[src/rtl/alu_csr_bank.sv]
// APB control/status register bank for the ALU subsystem: builds commands for FIFO_IN,
// drains FIFO_OUT into a held RESULT register and raises a level interrupt.
module alu_csr_bank #(
    parameter int APB_BUS_SIZE   = 32,
    parameter int ADDR_WIDTH     = 8,
    parameter int ID_SIZE        = 8,
    parameter int OPERATION_SIZE = 2,
    parameter int NUM_OPERANDS   = 2,
    parameter int FIFO_OUT_WIDTH = 25,
    parameter int CMD_WIDTH      = NUM_OPERANDS*APB_BUS_SIZE+ID_SIZE+OPERATION_SIZE
) (
    input  logic                      clk,
    input  logic                      rst_n,
    input  logic                      psel,
    input  logic                      penable,
    input  logic                      pwrite,
    input  logic [ADDR_WIDTH-1:0]     paddr,
    input  logic [APB_BUS_SIZE-1:0]   pwdata,
    output logic [APB_BUS_SIZE-1:0]   prdata,
    output logic                      pready,
    output logic                      pslverr,
    output logic                      cmd_valid,
    input  logic                      fifo_in_full,
    output logic [CMD_WIDTH-1:0]      cmd_data,
    input  logic                      fifo_out_empty,
    output logic                      res_rd_en,
    input  logic [FIFO_OUT_WIDTH-1:0] res_data,
    output logic                      irq
);

    localparam int WORD_W = ADDR_WIDTH - 2;
    localparam logic [WORD_W-1:0] W_CTRL   = WORD_W'(0);
    localparam logic [WORD_W-1:0] W_STATUS = WORD_W'(1);
    localparam logic [WORD_W-1:0] W_RESULT = WORD_W'(2);
    localparam logic [WORD_W-1:0] W_IRQCLR = WORD_W'(3);
    localparam logic [WORD_W-1:0] W_DATA0  = WORD_W'(4);
    localparam logic [WORD_W-1:0] W_DLAST  = WORD_W'(4 + NUM_OPERANDS - 1);

    typedef enum logic [1:0] {
        R_IDLE = 2'd0,
        R_POP  = 2'd1,
        R_CAP  = 2'd2,
        R_HOLD = 2'd3
    } res_state_e;

    logic [OPERATION_SIZE-1:0]                    op_q, op_d;
    logic [ID_SIZE-1:0]                           id_q, id_d;
    logic                                         irq_en_q, irq_en_d;
    logic                                         auto_start_q, auto_start_d;
    logic [NUM_OPERANDS-1:0][APB_BUS_SIZE-1:0]    data_q, data_d;
    logic                                         cmd_pending_q, cmd_pending_d;
    logic                                         overflow_q, overflow_d;
    logic [FIFO_OUT_WIDTH-1:0]                    result_q;
    logic                                         result_valid_q;
    logic                                         res_rd_en_q;
    logic                                         irq_q;
    res_state_e                                   state_q;

    logic [WORD_W-1:0]       word_s;
    logic                    access_s, wr_s, rd_s;
    logic                    is_data_s, mapped_s, err_s, wr_ok_s;
    logic                    wr_ctrl_ok_s, start_req_s, result_rd_ok_s;
    logic [APB_BUS_SIZE-1:0] rdata_s;
    logic                    unused_paddr_s;

    assign word_s         = paddr[ADDR_WIDTH-1:2];
    assign unused_paddr_s = ^paddr[1:0];
    assign access_s       = psel & penable;
    assign wr_s           = access_s & pwrite;
    assign rd_s           = access_s & ~pwrite;
    assign is_data_s      = (word_s >= W_DATA0) && (word_s <= W_DLAST);
    assign mapped_s       = (word_s <= W_IRQCLR) || is_data_s;

    // Transfer error: unmapped, RO write, config write while a command waits, empty RESULT read.
    always_comb begin
        err_s = 1'b0;
        if (!mapped_s) begin
            err_s = 1'b1;
        end else if (wr_s && ((word_s == W_STATUS) || (word_s == W_RESULT))) begin
            err_s = 1'b1;
        end else if (wr_s && ((word_s == W_CTRL) || is_data_s) && cmd_pending_q) begin
            err_s = 1'b1;
        end else if (rd_s && (word_s == W_RESULT) && !result_valid_q) begin
            err_s = 1'b1;
        end else begin
            err_s = 1'b0;
        end
    end

    assign wr_ok_s        = wr_s & ~err_s;
    assign wr_ctrl_ok_s   = wr_ok_s & (word_s == W_CTRL);
    assign result_rd_ok_s = rd_s & ~err_s & (word_s == W_RESULT);
    // A start request is recognised even when rejected so it can flag overflow.
    assign start_req_s    = wr_s & (((word_s == W_CTRL) & pwdata[0]) |
                                    (auto_start_q & (word_s == W_DLAST)));

    assign op_d         = wr_ctrl_ok_s ? pwdata[1 +: OPERATION_SIZE] : op_q;
    assign id_d         = wr_ctrl_ok_s ? pwdata[8 +: ID_SIZE]        : id_q;
    assign irq_en_d     = wr_ctrl_ok_s ? pwdata[16]                  : irq_en_q;
    assign auto_start_d = wr_ctrl_ok_s ? pwdata[17]                  : auto_start_q;

    // Operand register next state.
    always_comb begin
        data_d = data_q;
        for (int k = 0; k < NUM_OPERANDS; k++) begin
            if (wr_ok_s && (word_s == W_DATA0 + WORD_W'(k))) begin
                data_d[k] = pwdata;
            end else begin
                data_d[k] = data_q[k];
            end
        end
    end

    // Pending command and sticky overflow; a new overflow outranks a same-cycle clear.
    always_comb begin
        cmd_pending_d = cmd_pending_q;
        overflow_d    = overflow_q;
        if (start_req_s && !cmd_pending_q) begin
            cmd_pending_d = 1'b1;
        end else if (cmd_pending_q && !fifo_in_full) begin
            cmd_pending_d = 1'b0;
        end else begin
            cmd_pending_d = cmd_pending_q;
        end
        if (start_req_s && cmd_pending_q) begin
            overflow_d = 1'b1;
        end else if (wr_ok_s && (word_s == W_IRQCLR) && pwdata[0]) begin
            overflow_d = 1'b0;
        end else begin
            overflow_d = overflow_q;
        end
    end

    // Read data mux; errored and idle transfers return zero.
    always_comb begin
        rdata_s = '0;
        case (word_s)
            W_CTRL: begin
                rdata_s[1 +: OPERATION_SIZE] = op_q;
                rdata_s[8 +: ID_SIZE]        = id_q;
                rdata_s[16]                  = irq_en_q;
                rdata_s[17]                  = auto_start_q;
            end
            W_STATUS: begin
                rdata_s[5:0] = {irq_q, overflow_q, result_valid_q, cmd_pending_q,
                                fifo_out_empty, fifo_in_full};
            end
            W_RESULT: begin
                rdata_s[FIFO_OUT_WIDTH-1:0] = result_q;
            end
            default: begin
                for (int k = 0; k < NUM_OPERANDS; k++) begin
                    if (word_s == W_DATA0 + WORD_W'(k)) begin
                        rdata_s = data_q[k];
                    end else begin
                        rdata_s = rdata_s;
                    end
                end
            end
        endcase
        if (rd_s && !err_s) begin
            prdata = rdata_s;
        end else begin
            prdata = '0;
        end
    end

    // Command/configuration registers and registered interrupt.
    always_ff @(posedge clk or negedge rst_n) begin
        if (!rst_n) begin
            op_q          <= '0;
            id_q          <= '0;
            irq_en_q      <= 1'b0;
            auto_start_q  <= 1'b0;
            data_q        <= '0;
            cmd_pending_q <= 1'b0;
            overflow_q    <= 1'b0;
            irq_q         <= 1'b0;
        end else begin
            op_q          <= op_d;
            id_q          <= id_d;
            irq_en_q      <= irq_en_d;
            auto_start_q  <= auto_start_d;
            data_q        <= data_d;
            cmd_pending_q <= cmd_pending_d;
            overflow_q    <= overflow_d;
            irq_q         <= irq_en_q & (result_valid_q | overflow_q);
        end
    end

    // Result FSM: pop FIFO_OUT once, capture the head, hold it until software reads it.
    always_ff @(posedge clk or negedge rst_n) begin
        if (!rst_n) begin
            state_q        <= R_IDLE;
            res_rd_en_q    <= 1'b0;
            result_q       <= '0;
            result_valid_q <= 1'b0;
        end else begin
            case (state_q)
                R_IDLE: begin
                    if (!result_valid_q && !fifo_out_empty) begin
                        state_q     <= R_POP;
                        res_rd_en_q <= 1'b1;
                    end else begin
                        state_q     <= R_IDLE;
                        res_rd_en_q <= 1'b0;
                    end
                end
                R_POP: begin
                    state_q     <= R_CAP;
                    res_rd_en_q <= 1'b0;
                end
                R_CAP: begin
                    result_q       <= res_data;
                    result_valid_q <= 1'b1;
                    state_q        <= R_HOLD;
                    res_rd_en_q    <= 1'b0;
                end
                R_HOLD: begin
                    res_rd_en_q <= 1'b0;
                    if (result_rd_ok_s) begin
                        result_valid_q <= 1'b0;
                        state_q        <= R_IDLE;
                    end else begin
                        state_q <= R_HOLD;
                    end
                end
                default: begin
                    state_q     <= R_IDLE;
                    res_rd_en_q <= 1'b0;
                end
            endcase
        end
    end

    assign pready    = 1'b1;
    assign pslverr   = access_s & err_s;
    assign cmd_valid = cmd_pending_q;
    assign cmd_data  = {data_q, id_q, op_q};
    assign res_rd_en = res_rd_en_q;
    assign irq       = irq_q;

endmodule
[config.mk]
export PLATFORM = asap7
export DESIGN_NAME = alu_csr_bank
export DESIGN_NICKNAME = d
export VERILOG_FILES = /design/src/rtl/alu_csr_bank.sv
export SDC_FILE = /design/constraint.sdc
export NUM_CORES = 1
export LEC_CHECK = 0
export ABC_AREA = 1
export BUFFER_PORTS_ARGS = -buffer_cell BUFx3_ASAP7_75t_R
export CORE_UTILIZATION = 60
export CORNER = BC
export DETAILED_ROUTE_END_ITERATION = 6
export PLACE_DENSITY = 0.88
export SYNTH_ARGS = -nofsm -noshare
export SYNTH_HDL_FRONTEND = slang
export SYNTH_SLANG_ARGS = --single-unit
[constraint.sdc]
# times in ps, capacitances in fF
create_clock -name clk -period 530 [get_ports clk]
set_input_delay 26.5 -clock clk [delete_from_list [all_inputs] [get_ports clk]]
set_output_delay 26.5 -clock clk [all_outputs]
set_load 1 [all_outputs]
==> run_results.csv, run 1 <==
group,metric,value,unit
routing,drc,0,
global_route,grt_pass1_wl,3.703,mm
routing,drt_iter0_markers,163,
synth,post_synth_num_cell_types,28,
synth,synth.yosys.seq_area_share,40.87,%
timing,finalMaxSlewViolations,0,
timing,aggregate_negative_setup_slack,0,ps
cts,cts_inserted_buffers,9,
placed_design,place_hpwl,1.619,mm
synth,ys.warnings.count,1,
cts,worst_skew_pair.late_latency,50,ps
worst_setup_path,regToRegSetupSlack,258,ps
synth,yosys_most_used_dff,"DFFASRHQNx1",
synth,syn_inst,690,
timing,holdWs,2.350,ps
global_route,grt_start_max_net_pins,57,
timing,transition_time_at_the_pin_with_the_least_slew_margin,237.6,ps
worst_setup_path,crit_buf_inv,3,
timing,slew_headroom,25.74,%
worst_setup_path,slowest_delay,103,ps
timing,fin_crit_sh,64.30,%
synth,synth_top_cell_by_area,"DFFASRHQNx1",
global_route,vias_in_the_first_global_route,7192,
floorplan,num_rows,47,
worst_setup_path,cp_num_cells,8,
worst_setup_path,critical-path-top-delay-family,"buffers and inverters",
synth,synth_fa_ha_area_share,0,%
placed_design,dp_cells,1030,
cts,post_cts.repair.setup_buffers,0,
final_layout,layout_common_cells,"BUFx3 (184), TIEHIx1 (109), DFFASRHQNx1 (108)",
synth,syn_avg_cell_area,0.1452,um^2
status,status,"finished, final reports clean",
timing,setup_repair_after_global_routing_missed_its_margin,"false",
global_route,grt_remaining_overflow,0,
cts,htree_num_levels,3,
synth,yosys-top-cells-area,"DFFASRHQNx1 (41%), NAND3x1 (13%), OAI21x1 (9.7%), NAND2x1 (8.8%), INVx1 (4.3%)",
final_layout,mostFrequentLayoutCell,"BUFx3",
final_layout,area.sequential,40.94,um^2
power,leakage,0.07023,uW
worst_setup_path,worst_ep_required,503,ps
worst_setup_path,critical_path.startpoint,"paddr[5]",
flow_run,maxCapViolations,0,
cts,ctsResizeCount,0,
final_layout,postLayoutCoreUtil,79.31,%
timing,final_period_minus_worst_setup_slack,340.8,ps
floorplan,die-area,222.6,um^2
cts,ctsLongestPathBuffers,2,
timing,setup-violations-final,0,
worst_setup_path,endpoint_kind,"output port",
power,vdd_ir_drop_max,0.001827,V
synth,synth_comb_area_leader,"simple AND/OR/NAND/NOR gates",
cts,cts-root-buf,"BUFx4",
worst_setup_path,worstSetupEndpoint,"prdata[12]",
synth,postSynth.asyncResetShare,100.0,%
timing,timing_hold_violations_final,0,
power,power_per_cell_area,3575,nW/um^2
cts,clk_sink_count,108,
worst_setup_path,worstRegToRegCells,7,
cts,cts.hold.buffers_added,89,
hold_path,worst_hold_path_type,"primary input to flip-flop",
timing,clock.fmax,2.934,GHz
timing,finalClockSkew,3.187,ps
placed_design,routabilityCongestion,0.5955,
final_layout,finalNonFillerCells,1139,
final_layout,syn_to_final_growth,29.12,%
worst_setup_path,cp_common_cell,"BUFx3",
routing,firstDrtPassIters,4,
final_layout,diodes,0,
floorplan,initial_cell_density_of_the_core,61.42,%
floorplan,dieWidth,14.92,um
floorplan,core-area,163.1,um^2
placed_design,io_buffers,179,
worst_setup_path,timing.critical_path.from_type,"primary input",
worst_setup_path,worst_r2r_endpoint,"cmd_data[50]",
synth,yosys_register_bits,108,
synth,synth_compound_gate_area_share,21.61,%
synth,synth.cell_area,100.2,um^2
synth,basic_gate_share_of_the_synthesized_area_counting_and_or_nand_and_nor_cells,29.04,%
worst_setup_path,critical_path_class,"primary input to output port",
final_layout,ratio_of_cells_with_drive_above_1_in_the_final_layout,33.40,%
synth,xor_xnor_share_of_the_synthesized_area,0,%
global_route,global_route.usage.total,12.92,%
cts,tritoncts,"done",
synth,synth_largest_type_area_fraction,40.87,%
worst_setup_path,crit_chain,"BUFx3, NOR2x2, NAND2x2, NOR2x1, INVx1, OA22x2, AOI21x1, BUFx3",
final_layout,final_net_count,1114,
routing,drt.antenna.violating_nets,0,
worst_setup_path,cp_max_fo,22,
worst_setup_path,regToRegStartpoint,"result_valid_q",
cts,cts.reportedPaths.clkPinSlew,22,ps
routing,num_vias,7760,
routing,mean_number_of_vias_per_cell,6.813,
floorplan,io_pins,183,
final_layout,fillCellCount,771,
floorplan,fp.dieH,14.92,um
final_layout,multi_input_comb_area,51.13,um^2
routing,totalWireLength,2.364,mm
worst_setup_path,cpMaxStageDelayCell,"INVx1",
routing,avgRoutedWirePerCell,2.076,um
worst_setup_path,arrival,314,ps
-- metrics by stage --
step	area (um^2)	setup WS (ps)	power, uW
2_1_floorplan	104.9	319.9	231.7
3_3_place_gp	120.6	193.6	264.7
3_5_place_dp	120.6	193.8	265.1
4_1_cts	128.9	190.0	460.7
5_1_grt	129.4	176.6	474.9
6_report	129.4	189.2	462.5
-- sequential cells by signal (all words and copies together), names as in the netlist, 2 cells and up --
signal	cells
cmd_data	64
op_q	2
state_q	2
result_q	25
id_q	8
-- metal layers --
layer / GRT usage, % / routed length [um] / vias to the layer above
M4: 4.072 / 299 / 124
M2: 28.91 / 781 / 4176
M5: 4.730 / 114 / 2
M7: 0 / 0 / -
M1: - / - / 2836
M3: 25.75 / 1168 / 622
M6: 0 / 0 / 0
-- worst min-delay path, cell delays in order --
cell and delay [ps]:
BUFx2 11, BUFx3 13, NAND3x1 10, NAND2x1 6
-- cell usage after synthesis, types with 7 or more instances --
| library cell | instances |
|---|---|
| AND2x4 | 7 |
| AO21x1 | 28 |
| AO22x1 | 7 |
| AOI21x1 | 19 |
| AOI22x1 | 19 |
| BUFx2 | 38 |
| DFFASRHQNx1 | 108 |
| INVx1 | 98 |
| NAND2x1 | 101 |
| NAND2x2 | 8 |
| NAND3x1 | 82 |
| NOR2x1 | 33 |
| OA22x2 | 13 |
| OAI21x1 | 83 |
| OAI22x1 | 9 |
| OR2x2 | 9 |
-- worst min-delay path by stage --
stage               slack, ps  depth (start not counted)          from            to
finish                      2                          4    pwdata[29]  cmd_data[39]
CTS                       0.2                          4     pwdata[6]  cmd_data[48]
global placement           40                          2  res_data[20]  result_q[20]
detailed placement         41                          2  res_data[23]  result_q[23]
floorplan                  10                          0         rst_n  auto_start_q
global route             0.06                          4    pwdata[20]  cmd_data[30]
-- power breakdown --
| group | total, uW | leakage, uW | switching, uW | internal, uW |
|---|---|---|---|---|
| clock network | 186 | 0.00157 | 96.7 | 89.7 |
| logic | 81.3 | 0.0573 | 46.1 | 35.1 |
| registers | 195 | 0.0113 | 3.68 | 191 |
-- logic make-up after synthesis --
kind of cell,Yosys count
flops,108
buf+inv,149
simple gates,250
other cells,1
compound gates,182
-- final cells by class --
class	instances	area share [%]
clock buffer	14	1.443
sequential	108	31.65
inverter	100	3.438
timing repair buffer	282	18.14
tie	109	3.686
tap	94	2.119
multi-input combinational	432	39.53
Power figures use the tool's default switching activity.
==> run 2: changes to the inputs <==
--- a/config.mk
+++ b/config.mk
@@ -7,10 +7,10 @@
 export LEC_CHECK = 0
 export ABC_AREA = 1
 export BUFFER_PORTS_ARGS = -buffer_cell BUFx3_ASAP7_75t_R
-export CORE_UTILIZATION = 60
+export CORE_UTILIZATION = 56
 export CORNER = BC
 export DETAILED_ROUTE_END_ITERATION = 6
-export PLACE_DENSITY = 0.88
+export PLACE_DENSITY = 0.83
 export SYNTH_ARGS = -nofsm -noshare
 export SYNTH_HDL_FRONTEND = slang
 export SYNTH_SLANG_ARGS = --single-unit
==> constraint.sdc (replaced) <==
# times in ps, capacitances in fF
create_clock -name clk -period 320 [get_ports clk]
set_input_delay 16 -clock clk [delete_from_list [all_inputs] [get_ports clk]]
set_output_delay 16 -clock clk [all_outputs]
set_load 1 [all_outputs]
==> run 2 against run 1 <==
Compared with the run above:
- sequential share of layout area fell by 1.2 points
- flip-flop and latch count did not move
- via count rose by 2.3%
- cell count rose by 6.1%
- clock skew rose by 0.77 ps
- wire length rose by 3.8%
- global-route usage fell by 0.078 points
- critical path type is now flip-flop to output port
==> run_results.csv, run 2 (synthesis results as in run 1) <==
group,metric,value,unit
worst_setup_path,regToRegSetupSlack,73,ps
global_route,grtUsagem2,25.96,%
global_route,global_route_track_usage_on_m3,28.65,%
cts,cts-root-buf,"BUFx4",
cts,worst_skew_pair.late_latency,52,ps
global_route,global_route.usage.total,12.84,%
worst_setup_path,cp_max_fo,16,
final_layout,fillCellCount,881,
placed_design,routabilityCongestion,0.5862,
power,pwr-share-seq,42.9,%
floorplan,initial_cell_density_of_the_core,56.77,%
power,cell_internal_pwr,472.6,uW
timing,transition_time_at_the_pin_with_the_least_slew_margin,214.5,ps
cts,tritoncts,"done",
global_route,grt_start_max_net_pins,69,
global_route,grt_pass1_wl,3.776,mm
floorplan,num_rows,49,
routing,wl_m2,730,um
power,share_comb_of_total_power,19.9,%
hold_path,worst_hold_path_type,"primary input to flip-flop",
power,leakage,0.07400,uW
final_layout,diodes,0,
cts,post_cts.repair.setup_buffers,0,
timing,clock.fmax,3.671,GHz
status,status,"finished, final reports clean",
worst_setup_path,arrival,256,ps
timing,timing_hold_violations_final,0,
timing,setup-violations-final,0,
placed_design,pre_cts_setup_slack,91.92,ps
worst_setup_path,endpoint_kind,"output port",
timing,slew_headroom,32.98,%
power,power_per_cell_area,5596,nW/um^2
routing,detailroute.wirelength.m3,1.335,mm
final_layout,mostFrequentLayoutCell,"BUFx3",
timing,final_period_minus_worst_setup_slack,272.4,ps
final_layout,ratio_of_cells_with_drive_above_1_in_the_final_layout,37.30,%
flow_run,maxCapViolations,0,
floorplan,io_pins,183,
worst_setup_path,worst_ep_required,304,ps
final_layout,layout_common_cells,"BUFx3 (192), BUFx2 (147), TIEHIx1 (109)",
power,clock_power_share,37.2,%
final_layout,final_net_count,1177,
cts,ctsResizeCount,0,
timing,aggregate_negative_setup_slack,0,ps
placed_design,io_buffers,179,
routing,totalWireLength,2.453,mm
routing,mean_number_of_vias_per_cell,6.573,
power,switching_power,279.2,uW
hold_path,hold_start,"pwdata[24]",
cts,cts_inserted_buffers,9,
final_layout,syn_to_final_growth,34.13,%
power,p_sw_share,37.13,%
timing,holdWs,2.511,ps
timing,setup_repair_after_global_routing_missed_its_margin,"false",
worst_setup_path,critical_path_class,"flip-flop to output port",
final_layout,final_area,134.4,um^2
placed_design,placed_cell_area,121.8,um^2
final_layout,largest_register_ff_count,64,
routing,avgRoutedWirePerCell,2.031,um
global_route,grt_use_m4,4.311,%
routing,m4_length,305,um
routing,drt.antenna.violating_nets,0,
timing,setup_ws,47.61,ps
floorplan,dieWidth,15.38,um
worst_setup_path,worst_r2r_endpoint,"cmd_data[42]",
power,vdd_ir_drop_max,0.002411,V
cts,ctsLongestPathBuffers,2,
routing,num_vias,7940,
global_route,grt.busiest_layer,"M3",
timing,finalMaxSlewViolations,0,
power,total_power,751.9,uW
cts,cts.reportedPaths.clkPinSlew,26,ps
floorplan,fp.dieH,15.38,um
cts,cts.hold.buffers_added,146,
global_route,vias_in_the_first_global_route,7581,
routing,firstDrtPassIters,6,
cts,clk_sink_count,108,
timing,fin_crit_sh,85.12,%
worst_setup_path,worstRegToRegCells,7,
hold_path,timing.hold.worst_endpoint,"cmd_data[34]",
hold_path,worst_hold_path_cells,5,
worst_setup_path,regToRegStartpoint,"cmd_valid",
floorplan,core-area,176.5,um^2
global_route,grt_remaining_overflow,0,
timing,finalClockSkew,3.953,ps
floorplan,die-area,236.4,um^2
placed_design,place_hpwl,1.687,mm
worst_setup_path,timing.critical_path.from_type,"flip-flop",
routing,drt_iter0_markers,172,
cts,htree_num_levels,3,
routing,drc,0,
## run 2: worst max path at each step
stage	start	end	slack (ps)	depth (start not counted)
after floorplan	result_valid_q	prdata[22]	120	8
after global placement	paddr[3]	prdata[23]	93	8
after detailed placement	paddr[3]	prdata[23]	92	8
after CTS	result_valid_q	prdata[7]	45	8
after global routing	result_valid_q	prdata[20]	33	8
final	result_valid_q	prdata[20]	48	8
## run 2: area by class of cell
cell class | count | area [um^2] | area share, %
multi-input cells | 432 | 51.13 | 38.05
flip-flops and latches | 108 | 40.94 | 30.47
repair buffers | 345 | 28.39 | 21.13
tie cells | 109 | 4.768 | 3.548
inverters | 100 | 4.447 | 3.309
well taps | 98 | 2.858 | 2.127
clock buffers | 9 | 0.9185 | 0.6836
clock inverters | 7 | 0.9185 | 0.6836
## run 2: metal layers
layer	up-vias	share of wire [%]
M7	-	0
M1	2964	-
M3	546	54
M4	94	12
M5	0	3.4
M6	0	0
M2	4336	30
## run 2: through the flow
step           util [%]  cells
2_1_floorplan         -    798
3_3_place_gp      69.03   1045
3_5_place_dp      69.03   1045
4_1_cts           76.11   1207
5_1_grt           76.15   1208
6_report          76.15   1208
## run 2: power by group through the flow
stage                     Sequential (uW)  Clock [uW]  Combinational, uW
after detailed placement              333           0                108
after global routing                  323         295                156
after CTS                             323         282                147
after floorplan                       332           0               52.2
final                                 323         279                150
after global placement                333           0                107
## run 2: worst max-delay path, cell delays in order (launching register included)
cell and delay [ps]:
DFFASRHQNx1 48, INVx1 17, AOI21x1 15, AOI21x1 23, NAND2x2 17, NOR2x2 35, NAND2x1 25, NAND2x1 8
BUFx3 13
==> run 3: changes to the inputs <==
--- a/config.mk
+++ b/config.mk
@@ -7,10 +7,11 @@
 export LEC_CHECK = 0
 export ABC_AREA = 1
 export BUFFER_PORTS_ARGS = -buffer_cell BUFx3_ASAP7_75t_R
-export CORE_UTILIZATION = 56
+export CORE_MARGIN = 1.2
+export CORE_UTILIZATION = 36
 export CORNER = BC
 export DETAILED_ROUTE_END_ITERATION = 6
-export PLACE_DENSITY = 0.83
+export RECOVER_POWER = 50
 export SYNTH_ARGS = -nofsm -noshare
 export SYNTH_HDL_FRONTEND = slang
 export SYNTH_SLANG_ARGS = --single-unit
==> run 3 against run 2 <==
Compared with the run above:
- worst hold slack got worse by 0.62 ps
- total power rose by 1.4%
- combinational power barely moved
- maximum frequency fell by 2.6%
- flip-flop and latch count did not move
- sequential share of layout area fell by 0.056 points
- via count rose by 0.53%
- clock skew fell by 0.88 ps
==> run_results.csv, run 3 (synthesis results as in run 1) <==
group,metric,value,unit
status,status,"finished, final reports clean",
final_layout,diodes,0,
routing,detailroute.wirelength.m3,1.211,mm
final_layout,fillCellCount,1509,
floorplan,io_pins,183,
worst_setup_path,timing.critical_path.from_type,"flip-flop",
final_layout,syn_to_final_growth,34.38,%
hold_path,timing.hold.worst_endpoint,"cmd_data[36]",
floorplan,initial_cell_density_of_the_core,36.57,%
routing,m4_length,239,um
final_layout,final_net_count,1183,
worst_setup_path,worstRegToRegCells,7,
hold_path,hold_start,"pwdata[26]",
cts,cts-root-buf,"BUFx4",
timing,slew_headroom,24.35,%
power,leakage,0.07280,uW
placed_design,io_buffers,179,
timing,setup-violations-final,0,
routing,drt.antenna.violating_nets,0,
cts,ctsLongestPathBuffers,2,
floorplan,core-area,273.9,um^2
timing,clock.fmax,3.577,GHz
final_layout,multi_input_comb_area,51.13,um^2
power,power_per_cell_area,5666,nW/um^2
worst_setup_path,critical_path_class,"flip-flop to output port",
cts,cts_inserted_buffers,9,
global_route,vias_in_the_first_global_route,7212,
cts,htree_num_levels,3,
routing,drt_iter0_markers,174,
timing,setup_repair_after_global_routing_missed_its_margin,"false",
worst_setup_path,regToRegSetupSlack,76,ps
timing,final_period_minus_worst_setup_slack,279.6,ps
worst_setup_path,endpoint_kind,"output port",
timing,aggregate_negative_setup_slack,0,ps
global_route,grt_pass1_wl,3.955,mm
final_layout,mostFrequentLayoutCell,"BUFx2",
routing,wl_m2,1.061,mm
worst_setup_path,cpMaxStageDelayCell,"DFFASRHQNx1",
routing,totalWireLength,2.614,mm
timing,finalClockSkew,3.071,ps
placed_design,pre_cts_setup_slack,82.87,ps
routing,drc,0,
worst_setup_path,regToRegStartpoint,"cmd_valid",
worst_setup_path,slowest_delay,48,ps
worst_setup_path,worst_r2r_endpoint,"id_q[7]",
floorplan,dieWidth,19.08,um
timing,timing_hold_violations_final,0,
final_layout,largest_register_ff_count,64,
global_route,grt_remaining_overflow,0,
floorplan,num_rows,61,
worst_setup_path,arrival,264,ps
timing,finalMaxSlewViolations,0,
timing,transition_time_at_the_pin_with_the_least_slew_margin,242.1,ps
floorplan,die-area,364.1,um^2
final_layout,area.sequential,40.94,um^2
worst_setup_path,critical-path-top-delay-family,"simple AND/OR/NAND/NOR gates",
final_layout,layout_common_cells,"BUFx2 (205), BUFx3 (141), TIEHIx1 (109)",
placed_design,place_hpwl,1.872,mm
flow_run,maxCapViolations,0,
worst_setup_path,crit_chain,"INVx1, AOI21x1, AOI21x1, NAND2x2, NOR2x2, NAND2x1, NAND2x1, BUFx3",
cts,clk_sink_count,108,
routing,firstDrtPassIters,4,
worst_setup_path,crit_buf_inv,2,
routing,mean_number_of_vias_per_cell,6.453,
global_route,global_route.usage.total,8.640,%
worst_setup_path,cp_max_fo,16,
power,vdd_ir_drop_max,0.002060,V
cts,tritoncts,"done",
hold_path,worst_hold_path_type,"primary input to flip-flop",
cts,cts.reportedPaths.clkPinSlew,26,ps
routing,avgRoutedWirePerCell,2.113,um
timing,setup_ws,40.41,ps
final_layout,ratio_of_cells_with_drive_above_1_in_the_final_layout,37.58,%
global_route,grt_start_max_net_pins,62,
hold_path,worst_hold_path_cells,5,
worst_setup_path,worst_ep_required,304,ps
timing,fin_crit_sh,87.37,%
floorplan,fp.dieH,19.08,um
placed_design,routabilityCongestion,0.5220,
routing,num_vias,7982,
cts,worst_skew_pair.late_latency,51,ps
==> run 3: final cells by class <==
type,count,share of cell area (%)
Multi-Input combinational cell,432,37.98
Sequential cell,108,30.41
Timing Repair Buffer,351,20.86
Tie cell,109,3.542
Inverter,100,3.303
Tap cell,122,2.643
Clock buffer,12,1.083
Clock inverter,3,0.1733
==> run 3: worst max path at each step <==
stage,start,endpoint,slack [ps],cells after the start
4_1_cts,result_valid_q,prdata[7],38,8
5_1_grt,result_valid_q,prdata[7],28,8
3_5_place_dp,paddr[3],cmd_data[64],83,10
3_3_place_gp,paddr[3],id_q[7],84,10
2_1_floorplan,result_valid_q,prdata[22],120,8
6_report,result_valid_q,prdata[6],40,8
==> run 3: worst reg2reg max path, stage by stage (launching register included) <==
cell         delay (ps)
DFFASRHQNx1          41
INVx1                32
OAI21x1              19
NAND2x1              20
NOR3x2               39
BUFx6f               54
NAND3x1              28
NAND2x1               8
==> run 3: stage by stage <==
step	power [uW]	utilization [%]	cells	hold slack (ps)	instance area [um^2]
3_5_place_dp	441.7	44.91	1074	29.99	123.0
5_1_grt	787.6	49.14	1237	0.1640	134.6
2_1_floorplan	383.8	-	798	-0.9035	104.9
3_3_place_gp	441.5	44.91	1074	29.97	123.0
4_1_cts	767.1	49.41	1235	0.1401	135.3
6_report	762.8	49.14	1237	1.894	134.6
==> run 3: layer usage <==
| metal | GRT usage (%) | part of all wire [%] | vias to the layer above |
|---|---|---|---|
| M4 | 2.840 | 9.1 | 103 |
| M5 | 2.555 | 3.9 | 2 |
| M7 | 0 | 0 | - |
| M3 | 16.16 | 46 | 435 |
| M1 | - | - | 2975 |
| M6 | 0 | 0 | 0 |
| M2 | 20.99 | 41 | 4467 |
==> run 3: repair_timing <==
action,4_1_cts,5_1_grt
resized for setup,0,0
setup buffers,0,0
setup endpoints to repair,0,0
hold buffers,146,2
hold endpoints to repair,141,2
==> run 3: report_power, final <==
part / switching, uW / internal, uW / leakage, uW
clock network: 173 / 119 / 0.00135
registers: 5.91 / 316 / 0.0113
logic: 79.1 / 68.9 / 0.0601
